File: src/rtl/alu_pkg.sv
// Shared ALU definitions: default datapath width, add/sub opcode encoding and
// the {Cout, V, Z} flag bundle consumed by the condition-code register.
package alu_pkg;

  localparam int ALU_WIDTH = 32;

  localparam logic OP_ADD = 1'b0;
  localparam logic OP_SUB = 1'b1;

  // Field order gives the packed bundle {Cout, V, Z}.
  typedef struct packed {
    logic cout;
    logic v;
    logic z;
  } alu_flags_t;

endpackage

File: src/rtl/alu_add_pipe_if.sv
// Operand/result handshake bundle between the ALU operand muxes, the pipelined
// adder and the result register. Signal names follow the datapath (Ra/Rb/S).
interface alu_add_pipe_if
  import alu_pkg::*;
#(
  parameter int WIDTH = ALU_WIDTH
);
  logic             in_valid;
  logic             in_ready;
  logic [WIDTH-1:0] Ra;
  logic [WIDTH-1:0] Rb;
  logic             Cin;
  logic             op_sub;
  logic             out_valid;
  logic             out_ready;
  logic [WIDTH-1:0] S;
  logic             Cout;
  logic             V;
  logic             Z;

  modport master (
    output in_valid, Ra, Rb, Cin, op_sub, out_ready,
    input  in_ready, out_valid, S, Cout, V, Z
  );

  modport slave (
    input  in_valid, Ra, Rb, Cin, op_sub, out_ready,
    output in_ready, out_valid, S, Cout, V, Z
  );
endinterface

File: src/rtl/add_slice.sv
// Combinational SW-bit ripple-carry adder: one pipeline slice of alu_add_pipe.
module add_slice #(
  parameter int SW = 8
) (
  input  logic [SW-1:0] a,
  input  logic [SW-1:0] b,
  input  logic          cin,
  output logic [SW-1:0] s,
  output logic          cout
);

  logic [SW:0] c;

  // NOTE: every output of a combinational block gets a default before any
  // conditional or looped assignment, so no path can leave it unassigned and
  // infer a latch.
  always_comb begin
    c    = '0;
    s    = '0;
    c[0] = cin;
    for (int i = 0; i < SW; i++) begin
      s[i]     = a[i] ^ b[i] ^ c[i];
      c[i+1]   = (a[i] & b[i]) | (c[i] & (a[i] ^ b[i]));
    end
    cout = c[SW];
  end

endmodule

File: src/rtl/alu_add_pipe.sv
// Skewed add/subtract pipeline: one SW-bit slice resolves per stage with the
// carry registered between slices; a single global stall freezes every stage.
module alu_add_pipe
  import alu_pkg::*;
#(
  parameter int WIDTH  = ALU_WIDTH,
  parameter int STAGES = 4
) (
  input  logic           clk,
  input  logic           rst_n,
  alu_add_pipe_if.slave  bus
);

  localparam int SW   = WIDTH / STAGES;
  localparam int LAST = STAGES - 1;

  logic [STAGES-1:0]            valid_q, valid_d;
  logic [STAGES-1:0]            c_q, c_d;
  logic [STAGES-1:0][WIDTH-1:0] a_q, a_d;
  logic [STAGES-1:0][WIDTH-1:0] b_q, b_d;
  logic [STAGES-1:0][WIDTH-1:0] s_q, s_d;

  logic [STAGES-1:0][SW-1:0]    sl_a, sl_b, sl_s;
  logic [STAGES-1:0]            sl_cin, sl_cout;

  logic [WIDTH-1:0] b_in;
  logic             stall;
  alu_flags_t       flags;

  for (genvar k = 0; k < STAGES; k++) begin : g_slice
    add_slice #(.SW(SW)) u_slice (
      .a    (sl_a[k]),
      .b    (sl_b[k]),
      .cin  (sl_cin[k]),
      .s    (sl_s[k]),
      .cout (sl_cout[k])
    );
  end

  // B' is formed once at capture; op_sub is not carried down the pipe.
  always_comb begin
    b_in      = (bus.op_sub == OP_SUB) ? ~bus.Rb : bus.Rb;
    sl_a      = '0;
    sl_b      = '0;
    sl_cin    = '0;
    sl_a[0]   = bus.Ra[SW-1:0];
    sl_b[0]   = b_in[SW-1:0];
    sl_cin[0] = (bus.op_sub == OP_SUB) ? 1'b1 : bus.Cin;
    for (int k = 1; k < STAGES; k++) begin
      sl_a[k]   = a_q[k-1][k*SW +: SW];
      sl_b[k]   = b_q[k-1][k*SW +: SW];
      sl_cin[k] = c_q[k-1];
    end
  end

  // Stage k inherits the lower sums from stage k-1 and patches in slice k.
  always_comb begin
    valid_d = valid_q;
    c_d     = c_q;
    a_d     = a_q;
    b_d     = b_q;
    s_d     = s_q;
    if (!stall) begin
      valid_d[0]         = bus.in_valid;
      a_d[0]             = bus.Ra;
      b_d[0]             = b_in;
      s_d[0]             = '0;
      s_d[0][SW-1:0]     = sl_s[0];
      c_d[0]             = sl_cout[0];
      for (int k = 1; k < STAGES; k++) begin
        valid_d[k]          = valid_q[k-1];
        a_d[k]              = a_q[k-1];
        b_d[k]              = b_q[k-1];
        s_d[k]              = s_q[k-1];
        s_d[k][k*SW +: SW]  = sl_s[k];
        c_d[k]              = sl_cout[k];
      end
    end
  end

  // NOTE: sequential state uses non-blocking assignments so every stage
  // samples its predecessor's pre-edge value regardless of evaluation order.
  always_ff @(posedge clk or negedge rst_n) begin
    if (!rst_n) begin
      valid_q <= '0;
      c_q     <= '0;
      a_q     <= '0;
      b_q     <= '0;
      s_q     <= '0;
    end else begin
      valid_q <= valid_d;
      c_q     <= c_d;
      a_q     <= a_d;
      b_q     <= b_d;
      s_q     <= s_d;
    end
  end

  // Z is qualified by valid so the cleared datapath does not read as zero.
  always_comb begin
    stall         = valid_q[LAST] && !bus.out_ready;
    flags.cout    = c_q[LAST];
    flags.v       = (a_q[LAST][WIDTH-1] == b_q[LAST][WIDTH-1]) &&
                    (s_q[LAST][WIDTH-1] != a_q[LAST][WIDTH-1]);
    flags.z       = valid_q[LAST] && (s_q[LAST] == '0);
    bus.in_ready  = !stall;
    bus.out_valid = valid_q[LAST];
    bus.S         = s_q[LAST];
    {bus.Cout, bus.V, bus.Z} = flags;
  end

endmodule
File: src/flat_wrapper.sv
// flat-port wrapper written by rule: the top's interface ports become plain ports
module alu_add_pipe_flat import alu_pkg::*;
#(
  parameter int WIDTH  = ALU_WIDTH,
  parameter int STAGES = 4
)
  (clk, rst_n, bus_in_valid, bus_Ra, bus_Rb, bus_Cin, bus_op_sub, bus_out_ready, bus_in_ready, bus_out_valid, bus_S, bus_Cout, bus_V, bus_Z);
  alu_add_pipe_if #(.WIDTH(WIDTH)) bus_i ();
  input  logic clk;
  input  logic rst_n;
  input wire logic [$bits(bus_i.in_valid)-1:0] bus_in_valid;
  input wire logic [$bits(bus_i.Ra)-1:0] bus_Ra;
  input wire logic [$bits(bus_i.Rb)-1:0] bus_Rb;
  input wire logic [$bits(bus_i.Cin)-1:0] bus_Cin;
  input wire logic [$bits(bus_i.op_sub)-1:0] bus_op_sub;
  input wire logic [$bits(bus_i.out_ready)-1:0] bus_out_ready;
  output wire logic [$bits(bus_i.in_ready)-1:0] bus_in_ready;
  output wire logic [$bits(bus_i.out_valid)-1:0] bus_out_valid;
  output wire logic [$bits(bus_i.S)-1:0] bus_S;
  output wire logic [$bits(bus_i.Cout)-1:0] bus_Cout;
  output wire logic [$bits(bus_i.V)-1:0] bus_V;
  output wire logic [$bits(bus_i.Z)-1:0] bus_Z;
  assign bus_i.in_valid = bus_in_valid;
  assign bus_i.Ra = bus_Ra;
  assign bus_i.Rb = bus_Rb;
  assign bus_i.Cin = bus_Cin;
  assign bus_i.op_sub = bus_op_sub;
  assign bus_i.out_ready = bus_out_ready;
  assign bus_in_ready = bus_i.in_ready;
  assign bus_out_valid = bus_i.out_valid;
  assign bus_S = bus_i.S;
  assign bus_Cout = bus_i.Cout;
  assign bus_V = bus_i.V;
  assign bus_Z = bus_i.Z;
  alu_add_pipe #(.WIDTH(WIDTH), .STAGES(STAGES)) u_core (.clk(clk), .rst_n(rst_n), .bus(bus_i));
endmodule
File: config.mk
export PLATFORM = asap7
export DESIGN_NAME = alu_add_pipe_flat
export DESIGN_NICKNAME = d
export VERILOG_FILES = /design/src/rtl/alu_pkg.sv /design/src/rtl/alu_add_pipe_if.sv /design/src/rtl/add_slice.sv /design/src/rtl/alu_add_pipe.sv /design/src/flat_wrapper.sv
export SDC_FILE = /design/constraint.sdc
export NUM_CORES = 1
export LEC_CHECK = 0
export BUFFER_PORTS_ARGS = -buffer_cell BUFx2_ASAP7_75t_R
export CELL_PAD_IN_SITES_DETAIL_PLACEMENT = 0
export CELL_PAD_IN_SITES_GLOBAL_PLACEMENT = 1
export CORE_MARGIN = 1
export CORE_UTILIZATION = 40
export CORNER = TC
export CTS_CLUSTER_DIAMETER = 30
export DETAILED_ROUTE_END_ITERATION = 10
export PLACE_DENSITY = 0.79
export SKIP_CTS_REPAIR_TIMING = 1
export SLEW_MARGIN = 0
export SYNTH_ARGS = -nofsm -noshare
export SYNTH_HDL_FRONTEND = slang
export SYNTH_SLANG_ARGS = --single-unit
File: constraint.sdc
# times in ps, capacitances in fF
create_clock -name clk -period 590 [get_ports clk]
set_input_delay 59 -clock clk [delete_from_list [all_inputs] [get_ports clk]]
set_output_delay 59 -clock clk [all_outputs]
set_load 2 [all_outputs]
==> qor.csv, run 1 <==
metric,value,unit
period_share,0.828,
fin_crit,488,ps
core,321,um^2
clockPowerShare,0.171,
p_comb_frac,0.408,
cts_root_buffer,BUFx4,
grt_pass1_vias,6806,
slew_headroom,0.0541,
cts_max_path_buffers,2,
drive_gt1_frac,0.320,
p_sw,602,uW
clkTransAtPathRegs,19,ps
initial_core_util,0.407,
drtIter0Drc,346,
finalHoldViolCount,1,
synth_area,131,um^2
synth_warnings,1,
drc_errors,0,
rows,66,
peakVddDrop,2.31,mV
avgSynthCellArea,0.158,um^2
final_cell_count_no_fill,1242,
nets,1200,
diodes,0,
vias_per_cell,5.95,
status,finished with violations,
setup_viol,0,
cts_tree,done,
fmax,2050,MHz
overflow,0,
p_per_area,11100,nW/um^2
htree_levels,4,
p_int,1080,uW
yosysSeqAreaShare,0.538,
synthToLayoutAreaGrowth,16.2,%
wl_per_cell,1.69,um
skew,6.55,ps
fillers,1628,
place_congestion,0.519,
violations,negative hold slack,
grt_max_degree,161,
rsz0062_at_grt,no,
p_seq_frac,0.421,
crit_path_end_kind,register,
required,656,ps
p_sw_frac,0.358,
cts_sinks,186,
finalMaxSlewViolations,0,
cp_max_fo,2,
p_leak,0.0923,uW
grt_pass1_wl,3.48,mm
io_buffers,106,
synth.distinct_cells,23,
crit_type,reg2reg,
dieWidth,20.1,um
die_area,404,um^2
final_antenna_net_count,0,
final_cell_mix,"DFFASRHQNx1 (186), TIEHIx1 (186), BUFx2 (132)",
syn_inst,828,
drv_cap,0,
worst_pin_slew,303,ps
numCtsBuffers,17,
clkLatencyLatePin,86,ps
finalWirelength,2.10,mm
arrival,554,ps
die-height,20.1,um
hold_class,in2async,
dp_hpwl,1.46,mm
setup_tns,0,ps
worstSetupStartpointType,register,
vias,7387,
ios,107,
place_inst,1185,
global_route.usage.total,0.0664,
timing.hold.ws,-1.37,ps
firstDrtPassIters,2,
ys_seq_elements,186,
state kept, by name, summed over array words and instances (netlist names):
name,flops
u_core.c_q,4
u_core.a_q,49
u_core.s_q,48
u_core.valid_q,4
u_core.b_q,49
u_core.bus.S,32
routing by layer:
layer	global-route usage	vias up	wire, um
M1	-	2791	-
M2	0.168	4228	894
M3	0.119	299	976
M4	0.0206	69	149
M5	0.0218	0	75
M6	0	0	0
M7	0	-	0
path summary, 6_finish.rpt:
check / slack, ps / from / to / cells past startpoint
setup / recovery: 102 / u_core.b_q[88]$_DFFE_PN0N_ / u_core.bus.S[31]$_DFFE_PN0N_ / 18
hold / removal: -1 / rst_n / u_core.a_q[30]$_DFFE_PN0N_ / 2
setup reg to reg: 102 / u_core.b_q[88]$_DFFE_PN0N_ / u_core.bus.S[31]$_DFFE_PN0N_ / 18
hold reg to reg: 51 / u_core.s_q[5]$_DFFE_PN0N_ / u_core.s_q[37]$_DFFE_PN0N_ / 1
max in group asynchronous: 411 / rst_n / u_core.bus.S[4]$_DFFE_PN0N_ / 3
min in group clk: 8 / bus_Ra[13] / u_core.a_q[13]$_DFFE_PN0N_ / 3
power by group through the flow:
| stage | sequential (uW) | combinational [uW] | clock [uW] |
|---|---|---|---|
| floorplan | 705 | 633 | 0 |
| global placement | 717 | 683 | 0 |
| detailed placement | 719 | 688 | 0 |
| CTS | 710 | 689 | 294 |
| global route | 718 | 729 | 305 |
| finish | 708 | 685 | 288 |
cell usage after synthesis:
| cell type | instances | area [um^2] |
|---|---|---|
| AND4x1 | 7 | 0.714 |
| TIEHIx1 | 1 | 0.0437 |
| BUFx3 | 19 | 1.66 |
| XOR2x1 | 5 | 0.875 |
| NOR2x2 | 1 | 0.146 |
| BUFx4f | 6 | 0.700 |
| NAND2x1 | 70 | 6.12 |
| BUFx6f | 8 | 1.17 |
| AOI21x1 | 65 | 7.58 |
| BUFx2 | 43 | 3.13 |
| NOR2x1 | 35 | 3.06 |
| XNOR2x2 | 1 | 0.160 |
| AO21x1 | 52 | 4.55 |
| DFFASRHQNx1 | 186 | 70.5 |
| XOR2x2 | 26 | 4.17 |
| AND2x2 | 83 | 7.26 |
| FAx1 | 32 | 6.53 |
| INVx3 | 1 | 0.0729 |
| AND5x1 | 2 | 0.233 |
| AND3x1 | 2 | 0.175 |
| OR2x2 | 1 | 0.0875 |
| OA21x2 | 69 | 7.04 |
| INVx1 | 113 | 4.94 |
cell families (layout without fill, tap and decap cells):
family,after synthesis,in the layout,share of synthesized area
simple gates,201,201,0.136
fa+ha+maj,32,32,0.0499
xor+xnor,32,32,0.0398
other cells,1,186,0.000334
buf+inv,190,287,0.0892
compound gates,186,186,0.146
flops,186,186,0.538
area by class of cell:
class,instances,area [um^2],area share
Clock buffer,20,3.85,0.0253
Clock inverter,11,1.08,0.00709
Inverter,114,5.13,0.0337
Multi-Input combinational cell,451,48.7,0.320
Sequential cell,186,70.5,0.464
Tap cell,132,3.85,0.0253
Tie cell,186,8.14,0.0535
Timing Repair Buffer,142,10.8,0.0712
worst max-delay path: stages, from the launching register on:
cell and delay, ps:
DFFASRHQNx1 55, INVx1 17, FAx1 26, INVx1 18
FAx1 24, INVx1 18, FAx1 24, INVx1 19
FAx1 24, INVx1 21, FAx1 25, INVx1 19
FAx1 24, INVx1 19, FAx1 24, INVx1 18
FAx1 49, NAND2x1 20, OA21x2 23
per-stage QoR:
step | setup WS (ps) | hold WS, ps | utilization | power, uW | area [um^2]
CTS | 99.4 | -13.1 | 0.467 | 1690 | 150
floorplan | 69.7 | 37.8 | - | 1340 | 139
finish | 102 | -1.37 | 0.473 | 1680 | 152
global placement | 76.1 | 55.9 | 0.452 | 1400 | 145
detailed placement | 72.3 | 56.5 | 0.452 | 1410 | 145
global route | 74.2 | 1.61 | 0.473 | 1750 | 152
No activity file was read; power rests on OpenSTA's default activity.
==> inputs of run 2 (changes only) <==
--- a/config.mk
+++ b/config.mk
@@ -5,6 +5,7 @@
 export SDC_FILE = /design/constraint.sdc
 export NUM_CORES = 1
 export LEC_CHECK = 0
+export ABC_AREA = 1
 export BUFFER_PORTS_ARGS = -buffer_cell BUFx2_ASAP7_75t_R
 export CELL_PAD_IN_SITES_DETAIL_PLACEMENT = 0
 export CELL_PAD_IN_SITES_GLOBAL_PLACEMENT = 1
@@ -13,7 +14,7 @@
 export CORNER = TC
 export CTS_CLUSTER_DIAMETER = 30
 export DETAILED_ROUTE_END_ITERATION = 10
-export PLACE_DENSITY = 0.79
+export PLACE_DENSITY = 0.81
 export SKIP_CTS_REPAIR_TIMING = 1
 export SLEW_MARGIN = 0
 export SYNTH_ARGS = -nofsm -noshare
==> constraint.sdc (replaced) <==
# times in ps, capacitances in fF
create_clock -name clk -period 400 [get_ports clk]
set_input_delay 40 -clock clk [delete_from_list [all_inputs] [get_ports clk]]
set_output_delay 40 -clock clk [all_outputs]
set_load 2 [all_outputs]
==> qor.csv, run 2 <==
metric,value,unit,change
wl_per_cell,1.64,um,-2.9%
vias,7925,,+7.3%
htree_levels,4,,unchanged
peakVddDrop,4.81,mV,+110%
dp_hpwl,1.57,mm,+6.9%
cts_sinks,186,,unchanged
synth_top_area_share,0.535,,-0.00387
setup_ws,-62.0,ps,-164 ps
drc_errors,0,,unchanged
io_buffers,106,,unchanged
finalWirelength,2.19,mm,+4.3%
die_area,406,um^2,+0.65%
cp_max_fo,2,,unchanged
finalMaxSlewViolations,0,,unchanged
crit_path_end_kind,register,,
p_sw_frac,0.378,,+0.0202
rsz0062_at_grt,yes,,
drive_gt1_frac,0.265,,-0.0546
p_comb_frac,0.434,,+0.026
core,322,um^2,+0.30%
clockPowerShare,0.165,,-0.006
setup_viol,9,,+9
worstSetupStartpointType,register,,
period_share,1.15,,+0.327
status,finished with violations,,
hold_class,in2reg,,
regArea,70.5,um^2,unchanged
wirelength_m2,921,um,+3.0%
r2r_slack,-62,ps,-164 ps
violations,negative setup slack,,
route.m4.wl,177,um,+19%
clkTransAtPathRegs,18,ps,about the same
grt_pass1_wl,3.56,mm,+2.5%
grt_pass1_vias,6930,,+1.8%
synth_common_cells,"DFFASRHQNx1 (186), AO21x1 (179), INVx1 (123), NOR2x1 (112), OAI21x1 (56)",,
p_sw,992,uW,+65%
final_antenna_net_count,0,,unchanged
firstDrtPassIters,6,,+4
clkLatencyLatePin,87,ps,about the same
cts_max_path_buffers,2,,unchanged
yosysSeqAreaShare,0.535,,-0.00387
slew_headroom,0.155,,+0.101
diodes,0,,unchanged
arrival,524,ps,-31 ps
place_congestion,0.529,,+2.0%
fillers,1647,,+1.2%
vias_per_cell,5.94,,-0.19%
synth_warnings,1,,unchanged
initial_core_util,0.409,,+0.00172
final_cell_area,158,um^2,+4.0%
synth.distinct_cells,23,,unchanged
cts_root_buffer,BUFx4,,
layout_commonest_cell,BUFx2,,
multi_input_area,48.7,um^2,about the same
dieWidth,20.2,um,+0.32%
r2r_end,u_core.s_q[87]$_DFFE_PN0N_,,
dpl_cell_area,147,um^2,+0.87%
synthTopCellsByArea,"DFFASRHQNx1 (53%), AO21x1 (12%), NOR2x1 (7.4%)",,
timing.hold.ws,4.59,ps,+5.96 ps
drtIter0Drc,297,,-14%
synth_top_area_cell,DFFASRHQNx1,,
syn_inst,859,,+3.7%
rows,66,,unchanged
cts_tree,done,,
async_reset_ff_frac,1.00,,unchanged
p_int,1630,uW,+51%
overflow,0,,unchanged
nets,1292,,+7.7%
grt_max_degree,166,,+3.1%
final_cell_count_no_fill,1335,,+7.5%
hold_depth,4,,
required,462,ps,-195 ps
whs_endpoint,u_core.s_q[3]$_DFFE_PN0N_,,
synthToLayoutAreaGrowth,20.0,%,
fmax,2160,MHz,+5.7%
fin_crit,462,ps,-26.3 ps
p_leak,0.0925,uW,+0.24%
synth_area,132,um^2,+0.72%
crit_type,reg2reg,,
place_inst,1219,,+2.9%
r2r-start,u_core.b_q[48]$_DFFE_PN0N_,,
avgSynthCellArea,0.154,um^2,-2.9%
ios,107,,unchanged
die-height,20.2,um,+0.32%
reg2reg_depth,18,,unchanged
ys_seq_elements,186,,unchanged
top_regs,"u_core.a_q (49), u_core.b_q (49), u_core.s_q (48)",,
synth_ff_type,DFFASRHQNx1,,
p_seq_frac,0.401,,-0.020
worst_pin_slew,270,ps,-32.2 ps
yosysMostFrequentCell,DFFASRHQNx1,,
finalHoldViolCount,0,,-1
min_from,bus_Ra[3],,
skew,7.27,ps,+0.725 ps
drv_cap,0,,unchanged
global_route.usage.total,0.0676,,+0.00126
p_per_area,16600,nW/um^2,+50%
final_cell_mix,"BUFx2 (187), DFFASRHQNx1 (186), TIEHIx1 (186)",,
numCtsBuffers,17,,unchanged
dr_wl_m3,1.02,mm,+4.3%
## run 2: worst max-delay path by stage
stage | depth (start not counted) | endpoint | from
global route | 18 | u_core.s_q[87]$_DFFE_PN0N_ | u_core.b_q[48]$_DFFE_PN0N_
detailed placement | 17 | u_core.s_q[7]$_DFFE_PN0N_ | bus_op_sub
finish | 18 | u_core.s_q[87]$_DFFE_PN0N_ | u_core.b_q[48]$_DFFE_PN0N_
CTS | 18 | u_core.s_q[87]$_DFFE_PN0N_ | u_core.c_q[1]$_DFFE_PN0N_
global placement | 18 | u_core.s_q[87]$_DFFE_PN0N_ | u_core.b_q[48]$_DFFE_PN0N_
floorplan | 18 | u_core.s_q[7]$_DFFE_PN0N_ | bus_op_sub
## run 2: power groups by stage
stage | logic, uW | clock network [uW] | registers [uW]
after global routing | 1210 | 454 | 1070
after detailed placement | 1130 | 0 | 1070
after floorplan | 1030 | 0 | 1040
final | 1140 | 434 | 1050
after CTS | 1130 | 439 | 1050
after global placement | 1120 | 0 | 1060
## run 2: worst max-delay path, cell delays in order (launching register included)
cell	delay, ps
DFFASRHQNx1	59
INVx2	14
FAx1	26
INVx1	18
FAx1	22
INVx1	17
FAx1	22
INVx1	17
FAx1	22
INVx1	17
FAx1	22
INVx1	17
FAx1	22
INVx1	18
FAx1	23
INVx1	17
FAx1	44
AO21x1	29
OAI21x1	9
## run 2: cells by family (layout without fill, tap and decap cells)
logic type / count (synthesis) / after routing / synth area share
AOI/OAI and AO/OA: 244 / 244 / 0.175
xor gates and xnor gates: 32 / 32 / 0.0389
adders and majority gates: 32 / 32 / 0.0495
buffers and inverters: 207 / 366 / 0.0961
DFF: 186 / 186 / 0.535
other: 1 / 186 / 0.000332
and+or+nand+nor: 157 / 157 / 0.105
## run 2: cell type report
type                       count  area share
clock buffer                  19      0.0237
inverter                     125      0.0356
multi-input combinational    465       0.308
clock inverter                13      0.0111
tie                          186      0.0514
sequential                   186       0.446
timing repair buffer         209       0.101
tap                          132      0.0243
## run 2: per-layer routing
layer  part of all wire  track usage  vias up
M7                    0            0        -
M6                    0            0        0
M5                0.032       0.0203        0
M4                0.081       0.0218       59
M3                 0.47        0.120      367
M2                 0.42        0.174     4455
M1                    -            -     3044
## run 2: through the flow
step            util  setup TNS (ps)  total power, uW  setup WS, ps
2_1_floorplan      -            -297             2080         -62.9
3_3_place_gp   0.455            -449             2180         -57.6
3_5_place_dp   0.455            -504             2200         -64.8
4_1_cts        0.472            -380             2620         -69.7
5_1_grt        0.491            -575             2730         -91.8
6_report       0.491            -347             2620         -62.0
==> inputs of run 3 (changes only) <==
--- a/config.mk
+++ b/config.mk
@@ -12,10 +12,10 @@
 export CORE_MARGIN = 1
 export CORE_UTILIZATION = 40
 export CORNER = TC
-export CTS_CLUSTER_DIAMETER = 30
 export DETAILED_ROUTE_END_ITERATION = 10
-export PLACE_DENSITY = 0.81
+export PLACE_DENSITY = 0.8
 export SKIP_CTS_REPAIR_TIMING = 1
+export SKIP_LAST_GASP = 1
 export SLEW_MARGIN = 0
 export SYNTH_ARGS = -nofsm -noshare
 export SYNTH_HDL_FRONTEND = slang
==> qor.csv, run 3 (synthesis gave the netlist of run 2 again) <==
metric,value,unit,change
status,finished with violations,,
violations,"max-slew violations, negative setup slack",,
clkLatencyLatePin,86,ps,-2 ps
fillers,1703,,+3.4%
cts_max_path_buffers,2,,unchanged
slew_headroom,-0.552,,-0.706
hold_depth,4,,unchanged
crit_path_end_kind,register,,
reg2reg_depth,18,,unchanged
diodes,0,,unchanged
p_comb_frac,0.437,,+0.003
hold_class,in2reg,,
worstSetupStartpointType,register,,
global_route.usage.total,0.0683,,+0.000698
peakVddDrop,4.68,mV,-2.9%
vias,7897,,-0.35%
place_congestion,0.523,,-1.2%
pre_cts_ws,-64.0,ps,+0.872 ps
crit_buf_inv,8,,unchanged
skew,6.18,ps,-1.09 ps
p_per_area,16600,nW/um^2,+0.39%
final_util,0.489,,-0.00235
final_antenna_net_count,0,,unchanged
min_from,bus_Ra[1],,
ios,107,,unchanged
wl_per_cell,1.66,um,+1.4%
grt_max_degree,166,,unchanged
top_regs,"u_core.a_q (49), u_core.b_q (49), u_core.s_q (48)",,
p_leak,0.0923,uW,-0.27%
fmax,2130,MHz,-1.5%
rsz0062_at_grt,yes,,
arrival,533,ps,+10 ps
drc_errors,0,,unchanged
synthToLayoutAreaGrowth,19.4,%,
p_sw,970,uW,-2.2%
setup_viol,15,,+6
timing.critical_path.mode_cell,FAx1,,
cp_max_fo,2,,unchanged
nets,1287,,-0.39%
worst_path_max_delay_cell,DFFASRHQNx1,,
drtIter0Drc,166,,-44%
path_cells,INVx2 -> FAx1 -> INVx1 -> FAx1 -> INVx1 -> FAx1 -> INVx1 -> FAx1 -> INVx1 -> FAx1 -> INVx1 -> FAx1 -> INVx1 -> FAx1 -> INVx1 -> FAx1 -> NOR2x1 -> AO21x1,,
die-height,20.2,um,unchanged
final_cell_count_no_fill,1328,,-0.52%
p_int,1650,uW,+1.2%
clkTransAtPathRegs,17,ps,-2 ps
worst_pin_slew,497,ps,+226 ps
die_area,406,um^2,unchanged
htree_levels,4,,unchanged
finalHoldViolCount,0,,unchanged
p_sw_frac,0.370,,-0.00808
final_cell_mix,"DFFASRHQNx1 (186), TIEHIx1 (186), BUFx2 (184)",,
clockPowerShare,0.161,,-0.004
r2r_slack,-69,ps,-7 ps
fin_crit,469,ps,+7.05 ps
vias_per_cell,5.95,,+0.17%
crit_type,reg2reg,,
cts_sinks,186,,unchanged
finalMaxSlewViolations,108,,+108
r2r-start,u_core.b_q[88]$_DFFE_PN0N_,,
cts_root_buffer,BUFx4,,
dieWidth,20.2,um,unchanged
dp_hpwl,1.56,mm,-0.25%
multi_input_area,48.7,um^2,unchanged
period_share,1.17,,+0.0176
path_delay_family,adder cells,,
grt_pass1_wl,3.61,mm,+1.2%
regArea,70.5,um^2,unchanged
p_seq_frac,0.402,,about the same
numCtsBuffers,17,,unchanged
grt_pass1_vias,7082,,+2.2%
cts_tree,done,,
r2r_end,u_core.bus.S[31]$_DFFE_PN0N_,,
overflow,0,,unchanged
drive_gt1_frac,0.263,,-0.00263
final_cell_area,157,um^2,-0.48%
whs_endpoint,u_core.s_q[1]$_DFFE_PN0N_,,
core,322,um^2,unchanged
drv_cap,0,,unchanged
io_buffers,106,,unchanged
place_inst,1216,,-0.25%
required,464,ps,+3 ps
rows,66,,unchanged
initial_core_util,0.409,,unchanged
finalWirelength,2.21,mm,+0.91%
firstDrtPassIters,4,,-2
setup_ws,-69.0,ps,-7.05 ps
dpl_cell_area,146,um^2,about the same
max_stage_delay,59,ps,about the same
==> run 3: worst max-delay path by stage <==
stage | start | end | slack [ps] | depth (start not counted)
final | u_core.b_q[88]$_DFFE_PN0N_ | u_core.bus.S[31]$_DFFE_PN0N_ | -69 | 18
after global routing | u_core.b_q[88]$_DFFE_PN0N_ | u_core.bus.S[31]$_DFFE_PN0N_ | -91 | 18
after CTS | u_core.c_q[2]$_DFFE_PN0N_ | u_core.bus.S[31]$_DFFE_PN0N_ | -71 | 18
after detailed placement | u_core.b_q[48]$_DFFE_PN0N_ | u_core.s_q[87]$_DFFE_PN0N_ | -64 | 18
after global placement | u_core.b_q[48]$_DFFE_PN0N_ | u_core.s_q[87]$_DFFE_PN0N_ | -59 | 18
after floorplan | bus_op_sub | u_core.s_q[7]$_DFFE_PN0N_ | -63 | 18
==> run 3: area by class of cell <==
class                   instances  share of cell area
well taps                     132              0.0244
flip-flops and latches        186               0.448
clock buffers                  21              0.0264
repair buffers                204               0.100
multi-input cells             465               0.309
tie cells                     186              0.0517
inverters                     125              0.0359
clock inverters                 9             0.00481
==> run 3: power by group through the flow <==
stage	Sequential, uW	Clock [uW]	Combinational [uW]
floorplan	1040	0	1030
global route	1070	445	1210
CTS	1050	430	1130
finish	1050	423	1150
global placement	1060	0	1120
detailed placement	1070	0	1130
==> run 3: worst register-to-register path, stage delays in order, from the launching register on <==
cell and delay, ps:
DFFASRHQNx1 59, INVx2 14, FAx1 23, INVx1 17, FAx1 22, INVx1 18, FAx1 24, INVx1 18
FAx1 24, INVx1 17, FAx1 23, INVx1 17, FAx1 23, INVx1 18, FAx1 23, INVx1 17
FAx1 49, NOR2x1 16, AO21x1 26
==> run 3: metrics by stage <==
step                TNS, ps  power (uW)  hold slack (ps)
finish                 -396        2620             4.54
global route           -561        2720             1.16
CTS                    -379        2610            -39.8
detailed placement     -501        2200             54.0
global placement       -435        2180             56.4
floorplan              -297        2080             18.8
==> run 3: routing by layer <==
layer / up-vias / track usage / routed length [um]
M7: - / 0 / 0
M6: 0 / 0 / 0
M5: 0 / 0.0226 / 76
M4: 64 / 0.0195 / 165
M3: 351 / 0.124 / 1040
M2: 4449 / 0.173 / 927
M1: 3033 / - / -
